[config.mk]
export PLATFORM = ihp-sg13g2
export DESIGN_NAME = da_bank_write_scheduler
export DESIGN_NICKNAME = d
export VERILOG_FILES = /design/src/rtl/da_bank_write_scheduler.sv
export SDC_FILE = /design/constraint.sdc
export NUM_CORES = 1
export LEC_CHECK = 0
export BUFFER_PORTS_ARGS = -buffer_cell sg13g2_buf_2
export CAP_MARGIN = 20
export CORE_MARGIN = 20
export CORE_UTILIZATION = 55
export CTS_CLUSTER_SIZE = 5
export DETAILED_ROUTE_END_ITERATION = 7
export PLACE_DENSITY_LB_ADDON = 0.08
export SYNTH_ARGS = -nofsm -noshare
export SYNTH_HDL_FRONTEND = slang
export SYNTH_SLANG_ARGS = --single-unit
[constraint.sdc]
create_clock -name rdclock -period 3.3 [get_ports rdclock]
set_input_delay 0.495 -clock rdclock [delete_from_list [all_inputs] [get_ports rdclock]]
set_output_delay 0.495 -clock rdclock [all_outputs]
set_load 0.005 [all_outputs]
[src/rtl/da_bank_write_scheduler.sv]
// da_bank_write_scheduler: parses stream headers and writes each payload across its 8-bank RAM group; SCHED_TIMEOUT_EN adds a payload idle abort
module da_bank_write_scheduler #(
  parameter int CA_WORDS    = 32,
  parameter int NAV_WORDS   = 10,
  parameter int PARAM_WORDS = 4,
  parameter int TIMEOUT_CYC = 1024
) (
  input  logic        rdclock,
  input  logic        rst,
  input  logic [31:0] in_data,
  input  logic        in_valid,
  output logic        in_ready,
  output logic [23:0] wren_for_ram,
  output logic [5:0]  ram_addr,
  output logic [31:0] ram_data,
  output logic        busy,
  output logic [1:0]  pkt_type,
  output logic        pkt_done,
  output logic        hdr_err
);
  typedef enum logic [2:0] {IDLE, CA, NAV, PARAM, DONE} state_t;
  localparam logic [5:0] CA_LAST    = 6'(CA_WORDS - 1);
  localparam logic [5:0] NAV_LAST   = 6'(NAV_WORDS - 1);
  localparam logic [5:0] PARAM_LAST = 6'(PARAM_WORDS - 1);
  state_t      state, state_n;
  logic [5:0]  wcnt, wcnt_n, last;
  logic [2:0]  bcnt, bcnt_n;
  logic [4:0]  base;
  logic [1:0]  type_n;
  logic        err_n, acc, payload, is_hdr, tmo;
  assign in_ready = state != DONE;
  assign payload  = state == CA || state == NAV || state == PARAM;
  assign busy     = payload;
  assign pkt_done = state == DONE;
  assign acc      = in_valid && in_ready;
  assign is_hdr   = (in_data & 32'hFF0000FF) == 32'hFF0000FF;
  assign base     = state == NAV ? 5'd8 : state == PARAM ? 5'd16 : 5'd0;
  assign last     = state == NAV ? NAV_LAST : state == PARAM ? PARAM_LAST : CA_LAST;
`ifdef SCHED_TIMEOUT_EN
  logic [15:0] idle_cnt;
  // count payload cycles since the last accepted word
  always_ff @(posedge rdclock)
    idle_cnt <= (rst || !payload || acc) ? 16'd0 : idle_cnt + 16'd1;
  assign tmo = idle_cnt == 16'(TIMEOUT_CYC - 1);
`else
  logic unused_timeout;
  assign unused_timeout = TIMEOUT_CYC == 0;
  assign tmo = 1'b0;
`endif
  // next state, counters, decoded type and error pulse
  always_comb begin
    state_n = state;
    wcnt_n  = wcnt;
    bcnt_n  = bcnt;
    type_n  = pkt_type;
    err_n   = 1'b0;
    case (state)
      IDLE: if (acc && is_hdr) begin
        wcnt_n = 6'd0;
        bcnt_n = 3'd0;
        if (in_data[23:8] == 16'h0000) begin
          state_n = CA;
          type_n  = 2'd1;
        end else if (in_data[23:8] == 16'h000A) begin
          state_n = NAV;
          type_n  = 2'd2;
        end else if (in_data[23:8] == 16'h00AA) begin
          state_n = PARAM;
          type_n  = 2'd3;
        end else err_n = 1'b1;
      end
      CA, NAV, PARAM: if (acc) begin
        if (wcnt == last) begin
          wcnt_n = 6'd0;
          bcnt_n = bcnt + 3'd1;
          if (bcnt == 3'd7) state_n = DONE;
        end else wcnt_n = wcnt + 6'd1;
      end else if (tmo) begin
        state_n = IDLE;
        wcnt_n  = 6'd0;
        bcnt_n  = 3'd0;
        err_n   = 1'b1;
      end
      default: state_n = IDLE;
    endcase
  end
  // state, counters and registered RAM write port
  always_ff @(posedge rdclock) begin
    if (rst) begin
      state        <= IDLE;
      wcnt         <= 6'd0;
      bcnt         <= 3'd0;
      pkt_type     <= 2'd0;
      hdr_err      <= 1'b0;
      wren_for_ram <= 24'd0;
      ram_addr     <= 6'd0;
      ram_data     <= 32'd0;
    end else begin
      state        <= state_n;
      wcnt         <= wcnt_n;
      bcnt         <= bcnt_n;
      pkt_type     <= type_n;
      hdr_err      <= err_n;
      wren_for_ram <= (acc && payload) ? 24'd1 << (base + {2'b00, bcnt}) : 24'd0;
      if (acc && payload) begin
        ram_addr <= wcnt;
        ram_data <= in_data;
      end
    end
  end
endmodule

# After elaboration in Yosys (flattened, before gate mapping)
# Index checks and enable logic that the tools add are counted.
[op_classes]
addsub = 3
n_eq_ne = 15
n_shift = 1
n_mux = 24
bitwise_logic = 3
reduce_logical = 16
[ops]
columns = ["cell", "n"]
rows = [
  ["2-to-1 mux 3 bit", 10],
  ["<< shifter 1 x 5 -> 24 bit, first input constant", 1],
  ["2-to-1 mux 5 bit", 4],
  ["2-to-1 mux 6 bit", 3],
  ["== test 16 bit, second input constant", 1],
  ["== test 16 x 4 -> 1 bit, second input constant", 1],
  ["== test 16 x 8 -> 1 bit, second input constant", 1],
  ["logical NOT 16 bit", 1],
  ["one-hot mux 3 bit (2 select lines)", 2],
  ["one-hot mux 6 bit (2 select lines)", 1],
  ["inequality test 2 bit, second input constant", 4],
  ["adder 6 x 1 -> 6 bit, second input constant", 1],
  ["== test 3 x 2 -> 1 bit, second input constant", 2],
  ["== test 3 bit, second input constant", 2],
  ["== test 6 x 5 -> 1 bit", 1],
  ["2-to-1 mux 2 bit", 3],
  ["AND reduction 3 bit", 2],
  ["adder 5 x 3 -> 5 bit", 1],
  ["AND reduction 5 bit", 1],
  ["OR reduction 5 bit", 1],
  ["inequality test 4 bit, second input constant", 1],
  ["AND reduction 4 bit", 1],
  ["adder 3 x 1 -> 3 bit, second input constant", 1],
  ["== test 3 x 1 -> 1 bit, second input constant", 1],
  ["other kinds (10)", 15],
]
[totals]
register_bits = 77
inputBits = 35
output_inout_bits = 68

# Depth between registers and ports, before layout
# Gate-level depths: netlist (run 1).
[depth]
ltp_word = 7
mapped_depth = 8

# Least setup slack after synthesis (run 1)
# Ideal clock, no wire load.
[synth_timing]
path_type = "input -> register"
from = "in in_data[29]"
to = "reg bcnt[2]"
setup_ns = 0.124
arrival_time_ns = 1.278
t_required_ns = 3.176
slack_ns = 1.899
stages = 7
path_buffers = 1
path_cell_list = "nand4_1 -> nor3_1 -> nand3_1 -> a221oi_1 -> a21o_2 -> buf_8 -> o21ai_1"
[synth_via]
elab_chain_cells = 4
[synth_rtl]
columns = ["item", "line_no", "rtl"]
rows = [
  ["start: declaration", "10", "input logic [31:0] in_data,"],
  ["== test 16 bit", "36", "assign is_hdr = (in_data & 32'hFF0000FF) == 32'hFF0000FF;"],
  ["logical AND 1 bit", "58", "IDLE: if (acc && is_hdr) begin"],
  ["inequality test 2 bit (no source line)", "--", ""],
  ["AND reduction 4 bit (no source line)", "--", ""],
  ["end signal: assignment", "101", "bcnt <= bcnt_n;"],
  ["end: declaration", "27", "logic [2:0] bcnt, bcnt_n;"],
]
# No other way between the ends.
# A chain may end at the register's enable or synchronous reset.

# Final worst setup path (run 1)
[layout_timing]
from = "reg state[0]"
to = "reg ram_data[30]"
[layout_via]
elab_chain_cells = 4
word_cells_on_any_way = 8
cone_classes = "eq/ne (4); reduce/logical (4)"
[layout_rtl]
columns = ["item", "line_no", "rtl"]
rows = [
  ["start: declaration", "25", "state_t state, state_n;"],
  ["start signal: assignment", "99", "state <= state_n;"],
  ["== test 3 x 1 -> 1 bit or == test 3 x 2 -> 1 bit (tied branches)", "32", "assign payload = state == CA || state == NAV || state == PARAM;"],
  ["logical OR 1 bit (2 in series)", "32", ""],
  ["logical AND 1 bit *", "105", "if (acc && payload) begin"],
  ["end signal: assignment", "107", "ram_data <= in_data;"],
  ["end: declaration", "15", "output logic [31:0] ram_data,"],
]
# Mark *: on every way between the ends. The rest lies on a longest branch, timed or not.

==> results of run 1 <==
==> registers in the layout (all words and copies together) (netlist names) <==
signal	count
ram_data	32
pkt_type	2
hdr_err	1
state	3
ram_addr	6
wcnt	6
bcnt	3
wren_for_ram	24
==> per-stage QoR <==
stage          cell area (µm²)  cells  power (mW)  util [%]
2_1_floorplan             6755    434       1.294         -
4_1_cts                   8063    558       1.915     74.81
3_3_place_gp              7655    538       1.313     71.03
6_report                  8063    558       1.903     74.81
5_1_grt                   8063    558       1.959     74.81
3_5_place_dp              7655    538       1.314     71.03
==> cell type report <==
cell class,count,share of cell area (%)
multi-input combinational,242,26.51
inverter,16,1.080
timing repair buffer,126,13.64
clock inverter,3,0.2025
clock buffer,17,4.860
tie,77,6.931
sequential,77,46.78
==> kinds of logic after synthesis <==
kind of cell,after synthesis
AO/OA/AOI/OAI,62
AND/OR/NAND/NOR,172
multiplexers,2
buffers and inverters,38
other,1
XOR/XNOR,6
flip-flops,77
==> layer usage <==
metal	up-vias	wire length (µm)	part of all wire (%)
Metal3	82	5209	43
Metal2	1255	6607	54
Metal1	1584	-	-
Metal4	0	412	3.4
Metal5	-	0	0
==> power by group <==
| part | switching [mW] | total (mW) | internal (mW) |
|---|---|---|---|
| Sequential | 0.0000000103 | 1.26 | 1.26 |
| Combinational | 0.0269 | 0.0409 | 0.0139 |
| Clock | 0.233 | 0.600 | 0.367 |
| Total | 0.260 | 1.90 | 1.64 |
==> tightest hold or removal path, stage by stage (launching register included) <==
cell      delay (ns)
dfrbpq_1        0.18
nand2_1         0.03
a21oi_1         0.05
==> final timing paths <==
kind                     start      endpoint  slack, ns  cells after the start
setup / recovery      state[0]  ram_data[30]       1.49                     10
hold / removal    ram_data[22]  ram_data[22]       0.30                      2
setup reg to reg      state[0]  ram_data[30]       1.49                     10
hold reg to reg   ram_data[22]  ram_data[22]       0.30                      2
==> cells in the mapped netlist <==
cell type  count
nand2b_1       4
nand4_1        4
nor3_1        13
nor2_2         1
mux2_1         2
nand3_1        8
a22oi_1        4
nor2_1        26
a221oi_1       4
dfrbpq_1      77
and2_1         3
nand2_1       87
nor4_1        12
buf_2          4
xor2_1         1
xnor2_1        5
a21o_2         1
or3_1          2
or4_1          1
inv_1         16
nand2_2        1
nor4_2         1
tiehi          1
nor2b_1        7
o21ai_1        8
or2_1          1
buf_1         16
buf_8          2
a21oi_1       45
nand3b_1       1
==> results.md, run 1 <==
* Status: finished with violations
* Failing checks: max-fanout violations
* CTS Hold Bufs at 0
* Routed WL at 12.23 mm
* Setup Total Neg Slack at 0 ns
* Remaining routing DRC violations at 0
* Compound-cell area share of the yosys netlist at 9.620%
* Worst endpoint required time at 3.50 ns
* Worst setup SP type: flop
* Critical path type: flop to flop
* Most frequent cells in the layout: buf_2 (102), nand2_1 (87), dfrbpq_1 (77), tiehi (77), a21oi_1 (45)
* Final worst slack at 1.489 ns
* Busiest grt layer: Metal2
* VDD IR max at 3308 µV
* Clk_skew at 0.004183 ns
* # clock sinks at 77
* Post-synthesis xor/xnor area fraction at 1.404%
* Number of gates resized after CTS at 0
* Worst path arrival time at 2.02 ns
* Fin. Hold Viols at 0
* Fmax at 0.5521 GHz
* Metal4 track demand over resource at 0.1078%
* Max-slew violations at 0
* Final ANT Viol Nets at 0
* Max-fanout violation count at 1
* Dominant cells by area after synthesis: dfrbpq_1 (61%), nand2_1 (10%), a21oi_1 (6.6%), nor2_1 (3.0%), nor4_1 (2.1%)
* Post-synthesis cell count at 358
* PwrDens at 236.0 nW/µm²
* Largest net degree at the start of global routing at 17
* HPWL Detailed at 9.791 mm
* Die ar. at 21370 µm²
* Routed WL per cell at 21.92 µm
* Register Area at 3772 µm²
* Worst hold path class: flop to flop
* Share of the synthesized area in the top cell type at 60.81%
* Mux contribution to synthesized area at 0.5850%
* Total congestion overflow at 0
* Sequential share of the synthesized area at 60.81%
* Final setup vio count at 0
* Register clock-pin slew on the reported worst setup and hold paths at 0.03 ns
* Multi-input gate area at 2137 µm²
* Number of antenna violations at the first check in global routing at 0
* Drt initial violations at 143
* Vias in the first global route at 3023
* Die Wd at 146.2 µm
* Crit path cell chain: nor2_2 -> nor2_1 -> nand2_1 -> buf_1 -> buf_1 -> buf_1 -> buf_1 -> buf_1 -> nand2_1 -> a21oi_1
* Vias after detailed routing at 2921
* CP Capture Type: flop
* Fillcell total at 506
* Post-CTS Setup Bufs at 0
* Post-layout minimum cycle time at 1.811 ns
* Cell Rows at 27
* Slowest cell on the critical path: dfrbpq_1
* Largest family of logic cells by synthesized area: simple AND/OR/NAND/NOR gates
* Antenna Cells at 0
* Syn-to-layout area delta at 29.98%
* Initial core utilization at 57.56%
* Total iterations of the first detailed-routing run at 4
* CORE AREA at 10780 µm²
* Post-synthesis cell area at 6203 µm²
* Worst path max stage delay at 0.25 ns
* Port Buffers at 102
* Commonest non-fill, non-tap cell in the layout: buf_2
* Synth cell types at 30
* First-pass GRT wire length at 19.27 mm
* Pleak at 208.6 nW
* Mean post-synth cell area at 17.33 µm²
* Io pins at 103
* Slew margin rel. at 74.60%
* Max Cap Viol at 0
* Worst Path Buf+Inv at 5
* Vias/cell at 5.235
* Root Buffer: buf_4
* CTS tree: built
* Maximum clock path buffer count at 2
* Top cell by count, worst path: buf_1
* DP Worst Slack at 1.438 ns
* GR Util Metal3 at 12.18%
* Final Cycle Share at 54.89%
* Synth area leader: dfrbpq_1
* H-tree depth at 4
* Synth warn at 1
* Hold slack final at 0.2967 ns
* Worst-path maximum fanout at 8
* RSZ-0062 raised after global routing: false
* Slew @ Worst Pin at 0.6370 ns
* Flip-flop and latch count after synthesis at 77
* Tapcell count at 0
* Share of cells above drive strength 1 at 22.04%
* Grt Metal2 use at 20.78%
* Crit-path leading delay family: buffers and inverters
* Number of nets in the layout at 592
* Skew-Pair Late Insertion Delay at 0.33 ns
* Num CTS Buffers at 17
* GRT Total Usage at 7.999%
* Simple-gate portion of the synthesized area at 22.84%
* Die Span Y at 146.2 µm
* Placer congestion estimate at 0.5423
Power figures use the tool's default switching activity.
==> inputs of run 2 (changes only) <==
Settings changed: CORE_UTILIZATION 55 to 47.
Clock period 3.3 ns to 1.56 ns, I/O delays scaled along.
==> results.md, run 2 (synthesis results as in run 1) <==
* Status: finished with violations (unchanged)
* Failing checks: max-fanout violations (unchanged)
* Fmax at 0.7268 GHz (was 0.5521 GHz)
* Io pins at 103 (unchanged)
* Critical path type: flop to flop (unchanged)
* Final setup vio count at 0 (unchanged)
* Placed cell area at 7693 µm² (was 7655 µm²)
* Max-slew violations at 0 (unchanged)
* HPWL Detailed at 10.35 mm (was 9.791 mm)
* CORE AREA at 12580 µm² (was 10780 µm²)
* Total congestion overflow at 0 (unchanged)
* Number of antenna violations at the first check in global routing at 0 (unchanged)
* Routed WL at 12.94 mm (was 12.23 mm)
* Skew-Pair Late Insertion Delay at 0.33 ns (about the same)
* Num CTS Buffers at 17 (unchanged)
* Number of gates resized after CTS at 0 (unchanged)
* Vias in the first global route at 3023 (unchanged)
* Final ANT Viol Nets at 0 (unchanged)
* Maximum clock path buffer count at 2 (unchanged)
* Remaining routing DRC violations at 0 (unchanged)
* Worst-path maximum fanout at 8 (unchanged)
* Register clock-pin slew on the reported worst setup and hold paths at 0.03 ns (about the same)
* Register Area at 3772 µm² (unchanged)
* Metal2 WL at 7.425 mm (was 6.607 mm)
* CTS Hold Bufs at 0 (unchanged)
* Utilization of the core after routing at 64.42% (was 74.81%)
* Final Cycle Share at 88.20% (was 54.89%)
* Total iterations of the first detailed-routing run at 4 (unchanged)
* Setup Total Neg Slack at 0 ns (unchanged)
* WL Metal4 at 201 µm (was 412 µm)
* PwrDens at 497.5 nW/µm² (was 236.0 nW/µm²)
* Max FFs per register at 32 (unchanged)
* Tapcell count at 0 (unchanged)
* Post-CTS Setup Bufs at 0 (unchanged)
* DP Worst Slack at 0.1769 ns (was 1.438 ns)
* Die Span Y at 154.9 µm (was 146.2 µm)
* Syn-to-layout area delta at 30.59% (was 29.98%)
* Share of cells above drive strength 1 at 22.24% (was 22.04%)
* Reg with most FFs: ram_data (unchanged)
* Slew @ Worst Pin at 0.2866 ns (was 0.6370 ns)
* Port Buffers at 102 (unchanged)
* Root Buffer: buf_4 (unchanged)
* Max Cap Viol at 0 (unchanged)
* H-tree depth at 4 (unchanged)
* Routed WL per cell at 23.02 µm (was 21.92 µm)
* Cell Rows at 29 (was 27)
* Vias/cell at 5.114 (was 5.235)
* Initial core utilization at 49.33% (was 57.56%)
* Clk_skew at 0.002020 ns (was 0.004183 ns)
* Multi-input gate area at 2137 µm² (unchanged)
* VDD IR max at 5667 µV (was 3308 µV)
* GRT Total Usage at 7.487% (was 7.999%)
* Die Wd at 154.9 µm (was 146.2 µm)
* Largest regs: ram_data x32, wren_for_ram x24 (unchanged)
* Drt initial violations at 135 (was 143)
* Placer congestion estimate at 0.5305 (was 0.5423)
* Vias after detailed routing at 2874 (was 2921)
* # clock sinks at 77 (unchanged)
* Final instance area at 8101 µm² (was 8063 µm²)
* Fin. Hold Viols at 0 (unchanged)
* Number of nets in the layout at 596 (was 592)
* Max-fanout violation count at 1 (unchanged)
* Largest net degree at the start of global routing at 17 (unchanged)
* Worst hold path class: input port to flop (was flop to flop)
* Slew margin rel. at 88.57% (was 74.60%)
* Commonest non-fill, non-tap cell in the layout: buf_2 (unchanged)
* RSZ-0062 raised after global routing: false (unchanged)
* Antenna Cells at 0 (unchanged)
* Final worst slack at 0.1840 ns (was 1.489 ns)
* Hold slack final at 0.08569 ns (was 0.2967 ns)
* Worst setup SP type: flop (unchanged)
* CP Capture Type: flop (unchanged)
* Worst endpoint required time at 1.77 ns (was 3.50 ns)
* Metal3 WL at 5.313 mm (was 5.209 mm)
* Post-layout minimum cycle time at 1.376 ns (was 1.811 ns)
* Die ar. at 23990 µm² (was 21370 µm²)
* Most frequent cells in the layout: buf_2 (103), nand2_1 (87), dfrbpq_1 (77), tiehi (77), a21oi_1 (45) (was buf_2 (102), nand2_1 (87), dfrbpq_1 (77), tiehi (77), a21oi_1 (45))
* Worst path arrival time at 1.58 ns (was 2.02 ns)
* First-pass GRT wire length at 20.04 mm (was 19.27 mm)
* Pleak at 315.7 nW (was 208.6 nW)
* CTS tree: built (unchanged)
* Fillcell total at 669 (was 506)
## run 2: changes by cell type in the layout (fill, tap and decap cells not counted)
cell / delta
buf_1: +2
buf_2: +1
buf_4: +1
## run 2: critical path, cell delays in order, from the launching register on
cell and delay, ns:
dfrbpq_1 0.28, nand3b_1 0.16, nor4_2 0.14, o21ai_1 0.11, a221oi_1 0.25, a21o_2 0.23, o21ai_1 0.07
## run 2: power breakdown
group          internal [mW]  switching [mW]  total, mW
Clock                  0.777           0.497       1.27
Combinational         0.0294          0.0582     0.0877
Sequential              2.67    0.0000000233       2.67
## run 2: metrics by stage
step,total power [mW],cells
floorplan,2.737,434
global placement,2.778,542
detailed placement,2.780,542
CTS,4.056,562
global route,4.145,562
finish,4.030,562
## run 2: layer usage
layer	global-route usage, %	vias to the layer above	part of all wire [%]
Metal5	0	-	0
Metal4	0	0	1.6
Metal3	11.07	35	41
Metal2	19.98	1251	57
Metal1	-	1588	-
## run 2: final cells by class
type	instances	area share, %
Sequential cell	77	46.56
Clock inverter	3	0.2016
Multi-Input combinational cell	242	26.38
Inverter	16	1.075
Tie cell	77	6.898
Clock buffer	17	4.838
Timing Repair Buffer	130	14.04
## run 2: path summary, 6_finish.rpt
path	depth (start not counted)	slack (ns)	start	to
setup / recovery	6	0.18	state[0]	bcnt[1]
hold / removal	3	0.09	in_data[23]	ram_data[23]
setup reg to reg	6	0.18	state[0]	bcnt[1]
hold reg to reg	2	0.30	ram_data[9]	ram_data[9]
==> inputs of run 3 (changes only) <==
Settings changed: MAX_ROUTING_LAYER set to Metal4.
==> results.md, run 3 (synthesis results as in run 1) <==
* Reg with most FFs: ram_data (unchanged)
* Largest regs: ram_data x32, wren_for_ram x24 (unchanged)
* Status: finished with violations (unchanged)
* Setup Total Neg Slack at 0 ns (unchanged)
* CTS Hold Bufs at 0 (unchanged)
* Max-slew violations at 0 (unchanged)
* Slew margin rel. at 88.62% (was 88.57%)
* Worst path arrival time at 1.58 ns (about the same)
* Vias in the first global route at 3047 (was 3023)
* RSZ-0062 raised after global routing: false (unchanged)
* Final Cycle Share at 87.84% (was 88.20%)
* Antenna Cells at 0 (unchanged)
* Failing checks: max-fanout violations (unchanged)
* Vias/cell at 5.139 (was 5.114)
* Clk_skew at 0.002244 ns (was 0.002020 ns)
* Fin. Hold Viols at 0 (unchanged)
* Most frequent cells in the layout: buf_2 (103), nand2_1 (87), dfrbpq_1 (77), tiehi (77), a21oi_1 (45) (unchanged)
* Placer congestion estimate at 0.6604 (was 0.5305)
* Commonest non-fill, non-tap cell in the layout: buf_2 (unchanged)
* CTS tree: built (unchanged)
* Syn-to-layout area delta at 30.59% (unchanged)
* Max FFs per register at 32 (unchanged)
* Fmax at 0.7297 GHz (was 0.7268 GHz)
* Final ANT Viol Nets at 0 (unchanged)
* CP Capture Type: flop (unchanged)
* Worst setup SP type: flop (unchanged)
* Worst-path maximum fanout at 8 (unchanged)
* Hold slack final at 0.08785 ns (was 0.08569 ns)
* Tapcell count at 0 (unchanged)
* Slew @ Worst Pin at 0.2854 ns (was 0.2866 ns)
* Critical path type: flop to flop (unchanged)
* Max-fanout violation count at 1 (unchanged)
* Post-layout minimum cycle time at 1.370 ns (was 1.376 ns)
* Register clock-pin slew on the reported worst setup and hold paths at 0.03 ns (about the same)
* Vias after detailed routing at 2888 (was 2874)
* Largest net degree at the start of global routing at 17 (unchanged)
* Num CTS Buffers at 17 (unchanged)
* Die Wd at 154.9 µm (unchanged)
* Total iterations of the first detailed-routing run at 4 (unchanged)
* Pleak at 315.7 nW (unchanged)
* Port Buffers at 102 (unchanged)
* H-tree depth at 4 (unchanged)
* Initial core utilization at 49.33% (unchanged)
* CORE AREA at 12580 µm² (unchanged)
* Io pins at 103 (unchanged)
* Max Cap Viol at 0 (unchanged)
* VDD IR max at 5641 µV (was 5667 µV)
* Drt initial violations at 131 (was 135)
* Worst hold path class: input port to flop (unchanged)
* Maximum clock path buffer count at 2 (unchanged)
* Total congestion overflow at 0 (unchanged)
* Remaining routing DRC violations at 0 (unchanged)
* Die ar. at 23990 µm² (unchanged)
* FF-to-FF setup slack at 0.19 ns (was 0.18 ns)
* PwrDens at 496.6 nW/µm² (was 497.5 nW/µm²)
* Post-CTS Setup Bufs at 0 (unchanged)
* Share of cells above drive strength 1 at 22.24% (unchanged)
* Root Buffer: buf_4 (unchanged)
* GRT Total Usage at 10.42% (was 7.487%)
* Worst endpoint required time at 1.77 ns (about the same)
* Number of antenna violations at the first check in global routing at 0 (unchanged)
* # clock sinks at 77 (unchanged)
* Die Span Y at 154.9 µm (unchanged)
* Number of nets in the layout at 596 (unchanged)
* Cell Rows at 29 (unchanged)
* Final setup vio count at 0 (unchanged)
* Skew-Pair Late Insertion Delay at 0.32 ns (was 0.33 ns)
* Routed WL at 12.87 mm (was 12.94 mm)
* Routed WL per cell at 22.90 µm (was 23.02 µm)
* Number of gates resized after CTS at 0 (unchanged)
* HPWL Detailed at 10.35 mm (unchanged)
* First-pass GRT wire length at 20.07 mm (was 20.04 mm)
-- run 3: cell counts in the layout (fill, tap and decap cells not counted) --
No cell type changed its count.
-- run 3: final cells by class --
class	count	area (µm²)
Fill cell	669	4474
Sequential cell	77	3772
Multi-Input combinational cell	242	2137
Timing Repair Buffer	130	1138
Tie cell	77	558.8
Clock buffer	17	391.9
Inverter	16	87.09
Clock inverter	3	16.33
-- run 3: worst paths after layout --
| path | startpoint | cells past startpoint | endpoint |
|---|---|---|---|
| max | state[2] | 6 | bcnt[1] |
| min | in_data[23] | 3 | ram_data[23] |
| max reg2reg | state[2] | 6 | bcnt[1] |
| min reg2reg | ram_data[9] | 2 | ram_data[9] |
-- run 3: layer usage --
metal	GRT usage, %	vias to the layer above	wire, µm
Metal1	-	1588	-
Metal2	19.98	1251	7356
Metal3	11.07	49	5256
Metal4	0	0	255
Metal5	-	-	0
-- run 3: through the flow --
step | util (%) | cell area, µm² | instances | total power, mW | setup slack (ns)
3_3_place_gp | 61.17 | 7693 | 542 | 2.778 | 0.1391
2_1_floorplan | - | 6755 | 434 | 2.737 | 0.3940
3_5_place_dp | 61.17 | 7693 | 542 | 2.780 | 0.1769
6_report | 64.42 | 8101 | 562 | 4.023 | 0.1896
5_1_grt | 64.42 | 8101 | 562 | 4.144 | 0.1088
4_1_cts | 64.42 | 8101 | 562 | 4.056 | 0.2118
-- run 3: critical path, stage by stage, from the launching register on --
cell and delay (ns):
dfrbpq_1 0.26, nor2b_1 0.12, a221oi_1 0.22, o21ai_1 0.11
a221oi_1 0.25, a21o_2 0.23, o21ai_1 0.07
-- run 3: where the power goes --
part	switching, mW	total, mW	internal [mW]
registers	0.0000000233	2.67	2.67
logic	0.0580	0.0875	0.0294
clock network	0.490	1.27	0.776
total	0.548	4.02	3.48
